File: src/rtl/pe_array_driver_pkg.sv
// =====================================================================
// pe_array_driver_pkg : shared widths and base type for the PE driver
// Revision 1.0
// =====================================================================
`default_nettype none

`ifndef V_E_F_Bit
`define V_E_F_Bit 16
`endif
`ifndef BASE_W
`define BASE_W 2
`endif

package pe_array_driver_pkg;

    localparam int W      = `V_E_F_Bit;
    localparam int BASE_W = `BASE_W;

    typedef logic [BASE_W-1:0] base_t;

    localparam base_t BASE_NONE = '0;

endpackage

`default_nettype wire

File: src/rtl/pe_array_driver_mymax.sv
// =====================================================================
// myMax : unsigned two-input maximum
// Revision 1.0
// =====================================================================
`default_nettype none

module myMax #(
    parameter int W = 16
) (
    input  logic [W-1:0] a_i,
    input  logic [W-1:0] b_i,
    output logic [W-1:0] max_o
);

    assign max_o = (a_i >= b_i) ? a_i : b_i;

endmodule

`default_nettype wire

File: src/rtl/pe_array_driver.sv
// =====================================================================
// pe_array_driver : sequences one query/target alignment run on a PE array
// Revision 1.0
// =====================================================================
`default_nettype none

module pe_array_driver
    import pe_array_driver_pkg::*;
#(
    parameter int PE_NUM = 8,
    parameter int LEN_W  = 4
) (
    input  logic                clk,
    input  logic                rst_n,
    input  logic                start,
    input  logic [2*PE_NUM-1:0] query,
    input  logic [LEN_W-1:0]    query_len,
    input  logic                t_valid,
    output logic                t_ready,
    input  base_t               t_data,
    input  logic                t_last,
    output logic [PE_NUM-1:0]   arr_enable,
    output logic [2*PE_NUM-1:0] arr_s,
    output logic                arr_newLine,
    output base_t               arr_t,
    output logic [W-1:0]        arr_v,
    output logic [W-1:0]        arr_v_alpha,
    output logic [W-1:0]        arr_f,
    input  logic [W-1:0]        arr_result,
    output logic                busy,
    output logic                done,
    output logic [W-1:0]        score
);

    localparam logic [1:0] S_IDLE   = 2'd0;
    localparam logic [1:0] S_STREAM = 2'd1;
    localparam logic [1:0] S_DRAIN  = 2'd2;
    localparam logic [1:0] S_DONE   = 2'd3;

    logic [1:0]          state_q, state_d;
    logic [2*PE_NUM-1:0] s_q, s_d;
    logic [PE_NUM-1:0]   mask_q, mask_d;
    logic [LEN_W-1:0]    len_q, len_d;
    logic [LEN_W-1:0]    cnt_q, cnt_d;
    logic                first_q, first_d;
    logic [W-1:0]        score_q, score_d;

    logic                w_len_ok;
    logic                w_xfer;
    logic [PE_NUM-1:0]   w_mask_new;
    logic [W-1:0]        w_max;

    assign w_len_ok = (query_len != '0) && (query_len <= LEN_W'(PE_NUM));
    assign w_xfer   = (state_q == S_STREAM) && t_valid;

    always_comb begin
        w_mask_new = '0;
        for (int i = 0; i < PE_NUM; i++) begin
            w_mask_new[i] = (LEN_W'(i) < query_len);
        end
    end

    myMax #(.W(W)) u_max (
        .a_i   (score_q),
        .b_i   (arr_result),
        .max_o (w_max)
    );

    // State register
    always_ff @(posedge clk or negedge rst_n) begin
        if (!rst_n) begin
            state_q <= S_IDLE;
        end else begin
            state_q <= state_d;
        end
    end

    // Next-state logic
    always_comb begin
        state_d = state_q;
        case (state_q)
            S_IDLE:   if (start) state_d = w_len_ok ? S_STREAM : S_DONE;
            S_STREAM: if (w_xfer && t_last) state_d = S_DRAIN;
            S_DRAIN:  if (cnt_q <= LEN_W'(1)) state_d = S_DONE;
            S_DONE:   state_d = S_IDLE;
            default:  state_d = S_IDLE;
        endcase
    end

    // Output logic: the array only advances on transfer or drain cycles
    always_comb begin
        t_ready     = 1'b0;
        arr_enable  = '0;
        arr_t       = BASE_NONE;
        arr_newLine = 1'b0;
        busy        = 1'b0;
        done        = 1'b0;
        case (state_q)
            S_STREAM: begin
                t_ready = 1'b1;
                busy    = 1'b1;
                if (w_xfer) begin
                    arr_enable  = mask_q;
                    arr_t       = t_data;
                    arr_newLine = first_q;
                end
            end
            S_DRAIN: begin
                busy       = 1'b1;
                arr_enable = mask_q;
            end
            S_DONE:  done = 1'b1;
            default: ;
        endcase
    end

    always_comb begin
        s_d     = s_q;
        mask_d  = mask_q;
        len_d   = len_q;
        cnt_d   = cnt_q;
        first_d = first_q;
        score_d = score_q;
        case (state_q)
            S_IDLE: begin
                if (start) begin
                    score_d = '0;
                    if (w_len_ok) begin
                        s_d     = query;
                        mask_d  = w_mask_new;
                        len_d   = query_len;
                        first_d = 1'b1;
                    end
                end
            end
            S_STREAM: begin
                if (w_xfer) begin
                    first_d = 1'b0;
                    if (t_last) cnt_d = len_q;
                end
            end
            S_DRAIN: cnt_d = cnt_q - LEN_W'(1);
            default: ;
        endcase
        if (arr_enable != '0) score_d = w_max;
    end

    always_ff @(posedge clk or negedge rst_n) begin
        if (!rst_n) begin
            s_q     <= '0;
            mask_q  <= '0;
            len_q   <= '0;
            cnt_q   <= '0;
            first_q <= 1'b0;
            score_q <= '0;
        end else begin
            s_q     <= s_d;
            mask_q  <= mask_d;
            len_q   <= len_d;
            cnt_q   <= cnt_d;
            first_q <= first_d;
            score_q <= score_d;
        end
    end

    assign arr_s       = s_q;
    assign score       = score_q;
    assign arr_v       = '0;
    assign arr_v_alpha = '0;
    assign arr_f       = '0;

endmodule

`default_nettype wire

File: config.mk
export PLATFORM = asap7
export DESIGN_NAME = pe_array_driver
export DESIGN_NICKNAME = d
export VERILOG_FILES = /design/src/rtl/pe_array_driver_pkg.sv /design/src/rtl/pe_array_driver_mymax.sv /design/src/rtl/pe_array_driver.sv
export SDC_FILE = /design/constraint.sdc
export NUM_CORES = 1
export LEC_CHECK = 0
export ABC_AREA = 1
export ABC_CLOCK_PERIOD_IN_PS = 230
export BUFFER_PORTS_ARGS = -buffer_cell BUFx3_ASAP7_75t_R
export CORE_UTILIZATION = 48
export CORNER = BC
export CTS_CLUSTER_DIAMETER = 40
export CTS_CLUSTER_SIZE = 16
export DETAILED_ROUTE_END_ITERATION = 10
export GPL_ROUTABILITY_DRIVEN = 0
export HOLD_SLACK_MARGIN = 8.0
export PLACE_DENSITY_LB_ADDON = 0.3
export SKIP_CTS_REPAIR_TIMING = 1
export SLEW_MARGIN = 30
export SYNTH_ARGS = -nofsm -noshare
export SYNTH_HDL_FRONTEND = slang
export SYNTH_SLANG_ARGS = --single-unit
File: constraint.sdc
# times in ps, capacitances in fF
create_clock -name clk -period 230 [get_ports clk]
set_input_delay 46 -clock clk [delete_from_list [all_inputs] [get_ports clk]]
set_output_delay 46 -clock clk [all_outputs]
set_load 1 [all_outputs]
==> results.md, run 1 <==
* Horiz. Die Dim at 12.51 µm
* Layout Nets at 638
* Total power draw at between 2000 and 3000 µW
* Crit share post-route at 107.8%
* Syn Inst Count at 437
* Syn. warnings at 1
* Final WS setup at -18.02 ps
* Routed vias/inst at 5.721
* Distinct cell type count of the synthesized netlist at 31
* Crit path launch: state_q[1]$_DFFE_PN0P_
* Vias in the first global route at 3,872
* CTS Buf Count at 5
* CTS root buf: BUFx2
* Crit path kind: flop to flop
* Slew Limit Fails at 0
* Initial Util at 49.35%
* Crit end category: flop
* Final setup viols at 25
* Wl on M2 at 361 µm
* #FFs+latches synth at 50
* Final hold violation count at 0
* RSZ-0062 raised after global routing: yes
* Drt total wl at 1084 µm
* Status: finished, violations left
* Slew headroom at 61.96%
* Critical Path RT at approximately 260 ps
* Highest Clock Rate at around 4000 MHz
* Routed Antenna Nets at 0
* DR iter-0 viols at 98
* Worst slew pin tran at 121.7 ps
* Share of cells above drive strength 1 at between 30 and 40%
* Lkg Pwr at 0.03549 µW
* Worst Path Arrival at ~280 ps
* Clock Skew at 5.168 ps
* Most frequent cells in the layout: BUFx3 (105), INVx1 (70), NAND2x1 (53)
* Highest metal used: M5
* FF-to-FF Start: state_q[1]$_DFFE_PN0P_
* Vias at around 3,800
* First-pass GRT wire length at 1737 µm
* Clock buffer depth at 2
* Post-Syn Area at 53.04 µm²
* Avg Cell Area, Syn at about 0.12 µm²
* Max-cap violation count at 0
* WL per Instance at 1.615 µm
* Hold path startpoint: query_len[1]
* Setup TNS at -343.1 ps
* Drt pass-1 iters at 4
* Overall routing resource usage at between 8 and 9%
* Clock sink total at 50
* # DRC at 0
* VDD IR max at 0.01395 V
* Cell row count at 38
* Area grow syn2layout at 25.43%
* M4 wire len at about 140 µm
* Total core area at 107.5 µm²
* Dpl hpwl at 880.6 µm
* Pwr Density at around 39,000 nW/µm²
* Crit path launch type: flop
* CTS clk-pin slew, worst paths at between 30 and 40 ps
* Die area at 156.6 µm²
* Die Y at 12.51 µm
* Min Tclk post-route at around 250 ps
* Most common cell after layout, fill and taps aside: BUFx3
* Largest net degree at the start of global routing at 51
* CTS tree: done
* ANT cells at 0
* M3 Wirelength at approximately 520 µm
* Grt ovf at 0
* Worst hold slack at 12.69 ps
* Sequential share of the synthesized area at 35.73%
* Hold crit path type: input port to flop
* H-tree levels at 2
* Worst-Skew Late Latency at around 44 ps
* Port Buffer Count at 88
* IO Pins at 137
* Violated checks: negative setup slack
* Max Fanout on Critical Path at 9
## cells in the mapped netlist
library cell | instances | area [µm²]
INVx1 | 71 | 3.106
DFFASRHQNx1 | 50 | 18.95
TIEHIx1 | 1 | 0.04374
AOI22x1 | 8 | 1.166
AND3x1 | 19 | 1.662
INVx4 | 1 | 0.08748
BUFx6f | 2 | 0.2916
NOR3x1 | 1 | 0.1604
BUFx3 | 2 | 0.1750
AO221x1 | 3 | 0.4374
AND2x2 | 30 | 2.624
NOR2x1 | 33 | 2.887
AO21x1 | 31 | 2.712
OAI21x1 | 18 | 2.100
BUFx2 | 56 | 4.082
NAND3x1 | 2 | 0.3208
OA21x2 | 2 | 0.2041
OAI22x1 | 3 | 0.4374
AO22x1 | 1 | 0.1312
NAND2x1 | 54 | 4.724
AOI211x1 | 1 | 0.1750
NOR2x2 | 2 | 0.2916
AO32x1 | 2 | 0.2333
XNOR2x2 | 2 | 0.3208
AOI21x1 | 7 | 0.8165
NAND2x2 | 24 | 3.499
OR5x1 | 1 | 0.1166
XOR2x2 | 5 | 0.8019
INVx2 | 3 | 0.1750
TIELOx1 | 1 | 0.04374
BUFx12f | 1 | 0.2624
## final timing paths
check	endpoint	slack (ps)	depth (start not counted)
setup / recovery	score[10]$_DFFE_PN0P_	-18	14
hold / removal	mask_q[5]$_DFFE_PN0P_	13	2
setup reg to reg	score[10]$_DFFE_PN0P_	-18	14
hold reg to reg	first_q$_DFFE_PN0P_	42	1
max in group asynchronous	arr_s[12]$_DFFE_PN0P_	187	1
min in group asynchronous	score[7]$_DFFE_PN0P_	13	1
## critical path, cell delays in order, from the launching register on
cell	delay [ps]
DFFASRHQNx1	52
BUFx3	19
INVx4	5
NAND2x2	9
OAI21x1	19
BUFx3	20
BUFx3	13
OAI21x1	7
NAND2x2	9
NOR2x2	10
NOR2x2	7
AOI21x1	15
BUFx6f	23
NAND2x2	9
NAND2x2	9
## registers in the layout (all words and copies together) (netlist names)
name and cells:
state_q 2, first_q 1, cnt_q 4, len_q 3, arr_s 16, score 16
mask_q 8
## per-layer routing
metal / GRT usage (%) / up-vias
M7: 0 / -
M4: 4.349 / 69
M2: 17.61 / 2017
M6: 0 / 0
M5: 3.527 / 0
M1: - / 1512
M3: 17.01 / 241
## through the flow
stage               utilization (%)  instances  instance area, µm²  setup slack [ps]
floorplan                         -        533               57.24            -18.44
global placement              59.69        654               64.15             8.493
detailed placement            59.69        654               64.15             3.061
CTS                           60.19        661               64.69            -34.19
global route                  61.90        671               66.53            -25.10
finish                        61.90        671               66.53            -18.02
## layout make-up
class | count | area [µm²]
tie cells | 98 | 4.287
fillers | 620 | 40.96
clock inverters | 2 | 0.1750
inverters | 75 | 3.383
clock buffers | 5 | 0.3645
multi-input cells | 249 | 26.36
well taps | 76 | 2.216
repair buffers | 116 | 10.79
flip-flops and latches | 50 | 18.95
## power by group
part / switching (µW) / internal, µW
Combinational: 952 / 830
Clock: 112 / 36.6
Sequential: 120 / 536
Total: 1180 / 1400
## cells by family after synthesis
family                 count (synthesis)  share of synthesized area, %
AND/OR/NAND/NOR                      166                         30.70
buffers and inverters                136                         15.42
AO/OA/AOI/OAI                         76                         15.86
flip-flops                            50                         35.73
XOR/XNOR                               7                         2.117
other                                  2                        0.1649
No activity file was read; power rests on OpenSTA's default activity.
==> inputs of run 2 (changes only) <==
--- a/config.mk
+++ b/config.mk
@@ -8,6 +8,7 @@
 export ABC_AREA = 1
 export ABC_CLOCK_PERIOD_IN_PS = 230
 export BUFFER_PORTS_ARGS = -buffer_cell BUFx3_ASAP7_75t_R
+export CORE_ASPECT_RATIO = 1.4
 export CORE_UTILIZATION = 48
 export CORNER = BC
 export CTS_CLUSTER_DIAMETER = 40
==> results.md, run 2 (synthesized netlist as in run 1, its figures left out) <==
* Status: completed
* CTS Buf Count at 5
* Crit share post-route at 99.46%
* Clock sink total at 50
* Hold crit path type: input port to async pin
* Clock Skew at ~2.8 ps
* M3 GRT Util at 17.83%
* ANT cells at 0
* Setup TNS at 0 ps
* CTS root buf: BUFx4
* Highest Clock Rate at 4372 MHz
* DR iter-0 viols at 50
* R2r setup slk at 5 ps
* Slew Limit Fails at 0
* RSZ-0062 raised after global routing: yes
* # DRC at 0
* Horiz. Die Dim at approximately 11 µm
* Pwr Density at 38,330 nW/µm²
* Die Y at 14.44 µm
* Dpl cells at around 660
* Port Buffer Count at 88
* Total power draw at 2546 µW
* Slew headroom at 61.77%
* Crit path kind: flop to output port
* Fin util at 61.72%
* Gr busiest metal: M3
* Area grow syn2layout at 25.21%
* Worst-Skew Late Latency at 44 ps
* Largest net degree at the start of global routing at just over 50
* M2 usage at 14.51%
* Clock buffer depth at 2
* Vias at 3,775
* H-tree levels at 2
* Fin cells at between 600 and 700
* Layout Nets at roughly 640
* Crit path launch type: flop
* Initial Util at 49.30%
* CTS clk-pin slew, worst paths at 21 ps
* Drt total wl at approximately 1000 µm
* Final hold violation count at 0
* Drt pass-1 iters at 3
* Total core area at 107.6 µm²
* Final setup viols at 0
* IO Pins at 137
* Share of cells above drive strength 1 at 32.38%
* VDD IR max at 0.008679 V
* Crit end category: output port
* Most frequent cells in the layout: BUFx3 (105), INVx1 (70), NAND2x1 (54)
* Routed vias/inst at 5.527
* Routed Antenna Nets at 0
* Lkg Pwr at between 0.03 and 0.04 µW
* Overall routing resource usage at 8.049%
* Worst slew pin tran at 122.3 ps
* Worst hold slack at ~12 ps
* Min Tclk post-route at 228.7 ps
* Worst Path Arrival at 183 ps
* Grt ovf at 0
* Die area at around 160 µm²
* Critical Path RT at 184 ps
* Dpl hpwl at 853.9 µm
* Routing usage on M4 at 3.544%
* CTS tree: done
* First-pass GRT wire length at 1675 µm
* WL per Instance at 1.520 µm
* Max-cap violation count at 0
* Most common cell after layout, fill and taps aside: BUFx3
* Vias in the first global route at ~3,900
* Cell row count at between 40 and 50
* Max Fanout on Critical Path at 8
-- run 2: changes by cell type in the layout (fill, tap and decap cells not counted), sizes merged --
cell | previous run | this run
BUF | 121 | 119
-- run 2: routing by layer --
layer	wire [µm]	share of wire (%)
M3	544	52
M2	333	32
M4	99	9.5
M5	60	5.8
M7	0	0
M6	0	0
-- run 2: critical path: stages, from the launching register on --
cell	delay, ps
DFFASRHQNx1	46
BUFx6f	18
INVx4	5
NAND2x2	10
OAI21x1	12
BUFx6f	17
AND2x2	16
BUFx3	13
-- run 2: area by class of cell --
type / instances / area, µm²
multi-input cells: 249 / 26.07
clock buffers: 6 / 0.5832
clock inverters: 2 / 0.1604
tie cells: 98 / 4.287
fillers: 643 / 41.19
flip-flops and latches: 50 / 18.95
repair buffers: 113 / 10.35
inverters: 75 / 3.383
well taps: 90 / 2.624
-- run 2: worst paths after layout --
| kind | startpoint | endpoint | cells past startpoint |
|---|---|---|---|
| setup / recovery | state_q[1]$_DFFE_PN0P_ | arr_enable[1] | 7 |
| hold / removal | rst_n | score[8]$_DFFE_PN0P_ | 1 |
| setup reg to reg | state_q[1]$_DFFE_PN0P_ | score[6]$_DFFE_PN0P_ | 12 |
| hold reg to reg | first_q$_DFFE_PN0P_ | first_q$_DFFE_PN0P_ | 1 |
| max in group asynchronous | rst_n | arr_s[12]$_DFFE_PN0P_ | 1 |
| min in group clk | query_len[1] | mask_q[5]$_DFFE_PN0P_ | 2 |
-- run 2: report_power, final --
group | internal (µW) | switching (µW) | leakage (µW)
registers | 536 | 113 | 0.00568
logic | 792 | 934 | 0.0286
clock network | 63.3 | 108 | 0.000538
total | 1390 | 1150 | 0.0349
-- run 2: through the flow --
stage	setup WS, ps	instance area, µm²
floorplan	-18.44	57.24
global placement	6.892	64.15
detailed placement	3.291	64.15
CTS	-33.33	64.90
global route	-5.694	66.41
finish	1.251	66.41
==> inputs of run 3 (changes only) <==
--- a/config.mk
+++ b/config.mk
@@ -17,6 +17,7 @@
 export GPL_ROUTABILITY_DRIVEN = 0
 export HOLD_SLACK_MARGIN = 8.0
 export PLACE_DENSITY_LB_ADDON = 0.3
+export SETUP_SLACK_MARGIN = 20.0
 export SKIP_CTS_REPAIR_TIMING = 1
 export SLEW_MARGIN = 30
 export SYNTH_ARGS = -nofsm -noshare
==> results.md, run 3 (synthesized netlist as in run 1, its figures left out) <==
* Cell row count at 45
* WL per Instance at around 1.6 µm
* Crit share post-route at 101.4%
* Wl on M2 at 326 µm
* Routed vias/inst at 5.559
* Final setup viols at 8
* Worst-Skew Late Latency at between 40 and 50 ps
* FF-to-FF Start: state_q[0]$_DFFE_PN0P_
* Largest net degree at the start of global routing at 51
* Routed Antenna Nets at 0
* CTS root buf: BUFx4
* Highest metal used: M5
* Vias at 3,836
* Crit path launch: state_q[0]$_DFFE_PN0P_
* Drt pass-1 iters at 3
* Highest Clock Rate at 4287 MHz
* First-pass GRT wire length at 1697 µm
* Dpl hpwl at 852.2 µm
* VDD IR max at slightly below 0.009 V
* Max-cap violation count at 0
* Share of cells above drive strength 1 at 36.33%
* Slew headroom at between 50% and 60%
* # DRC at 0
* Total core area at approximately 110 µm²
* Die Y at roughly 14 µm
* FF-to-FF End: score[12]$_DFFE_PN0P_
* Pwr Density at between 40,000 and 50,000 nW/µm²
* Clock sink total at 50
* H-tree levels at 2
* Lkg Pwr at 0.03723 µW
* Port Buffer Count at ~90
* Status: finished, violations left
* Slew Limit Fails at 0
* Area grow syn2layout at 29.03%
* Hold crit path type: input port to async pin
* Vias in the first global route at between 3,000 and 4,000
* Crit end category: output port
* CTS tree: done
* Clock buffer depth at 2
* Worst Path Arrival at 187 ps
* Final hold violation count at 0
* R2r setup slk at about 3.1 ps
* Critical Path RT at about 180 ps
* RSZ-0062 raised after global routing: yes
* Max Fanout on Critical Path at 8
* ANT cells at 0
* Final WS setup at -3.247 ps
* Most frequent cells in the layout: BUFx3 (109), INVx1 (70), DFFASRHQNx1 (50), TIEHIx1 (50), TIELOx1 (48)
* Crit path launch type: flop
* Die area at 157.1 µm²
* Overall routing resource usage at under 10%
* Total power draw at between 2000 and 3000 µW
* CTS Buf Count at 5
* M4 wire len at 114 µm
* Setup TNS at -18.13 ps
* Most common cell after layout, fill and taps aside: BUFx3
* Drt total wl at around 1100 µm
* Crit path kind: flop to output port
* Violated checks: negative setup slack
* Worst slew pin tran at roughly 150 ps
* IO Pins at 137
* Min Tclk post-route at between 200 and 250 ps
* DR iter-0 viols at 69
* Horiz. Die Dim at 10.88 µm
* Worst reg2reg path depth at 12
* Initial Util at 49.30%
* Layout Nets at 642
* Critical Path End: arr_enable[0]
* Grt ovf at 0
* CTS clk-pin slew, worst paths at 22 ps
* M3 Wirelength at 571 µm
* Clock Skew at 3.271 ps
[run 3: cell count changes in the layout (fill, tap and decap cells not counted), sizes merged]
cell and change:
BUF +7
[run 3: how the worst min path moves through the flow]
| stage | endpoint | depth (start not counted) | slack [ps] | startpoint |
|---|---|---|---|---|
| 5_1_grt | mask_q[5]$_DFFE_PN0P_ | 2 | 13 | query_len[1] |
| 3_3_place_gp | first_q$_DFFE_PN0P_ | 1 | 41 | first_q$_DFFE_PN0P_ |
| 4_1_cts | mask_q[5]$_DFFE_PN0P_ | 2 | 14 | query_len[1] |
| 3_5_place_dp | first_q$_DFFE_PN0P_ | 1 | 42 | first_q$_DFFE_PN0P_ |
| 6_report | score[7]$_DFFE_PN0P_ | 1 | 5 | rst_n |
| 2_1_floorplan | arr_s[0]$_DFFE_PN0P_ | 0 | 29 | rst_n |
[run 3: through the flow]
| stage | util, % | hold WS, ps | area, µm² | cells | setup slack (ps) |
|---|---|---|---|---|---|
| floorplan | - | 29.10 | 57.24 | 533 | -18.44 |
| global placement | 59.62 | 41.02 | 64.15 | 664 | 7.433 |
| detailed placement | 59.62 | 41.58 | 64.15 | 664 | 3.006 |
| CTS | 60.43 | 13.53 | 65.03 | 672 | -34.73 |
| global route | 63.60 | 13.15 | 68.44 | 690 | -9.129 |
| finish | 63.60 | 5.440 | 68.44 | 690 | -3.247 |
[run 3: report_power, final]
group          internal (µW)  switching, µW  total [µW]
Clock                   78.4            111         189
Combinational            885           1040        1920
Sequential               536            114         649
Total                   1500           1260        2760
[run 3: layout make-up]
class | instances | area, µm²
clock buffers | 6 | 0.6853
clock inverters | 2 | 0.1895
inverters | 75 | 3.383
tie cells | 98 | 4.287
fillers | 614 | 39.16
flip-flops and latches | 50 | 18.95
multi-input cells | 249 | 27.18
repair buffers | 120 | 11.14
well taps | 90 | 2.624
[run 3: critical path, cell delays in order (launching register included)]
cell,delay (ps)
DFFASRHQNx1,51
BUFx3,20
NAND2x2,8
OAI21x1,15
BUFx6f,19
AND2x2,16
BUFx3,13
[run 3: per-layer routing]
layer  up-vias  GRT usage [%]
M7           -              0
M6           0              0
M5           0          3.286
M4          78          4.021
M3         245          18.04
M2        1992          14.60
M1        1521              -
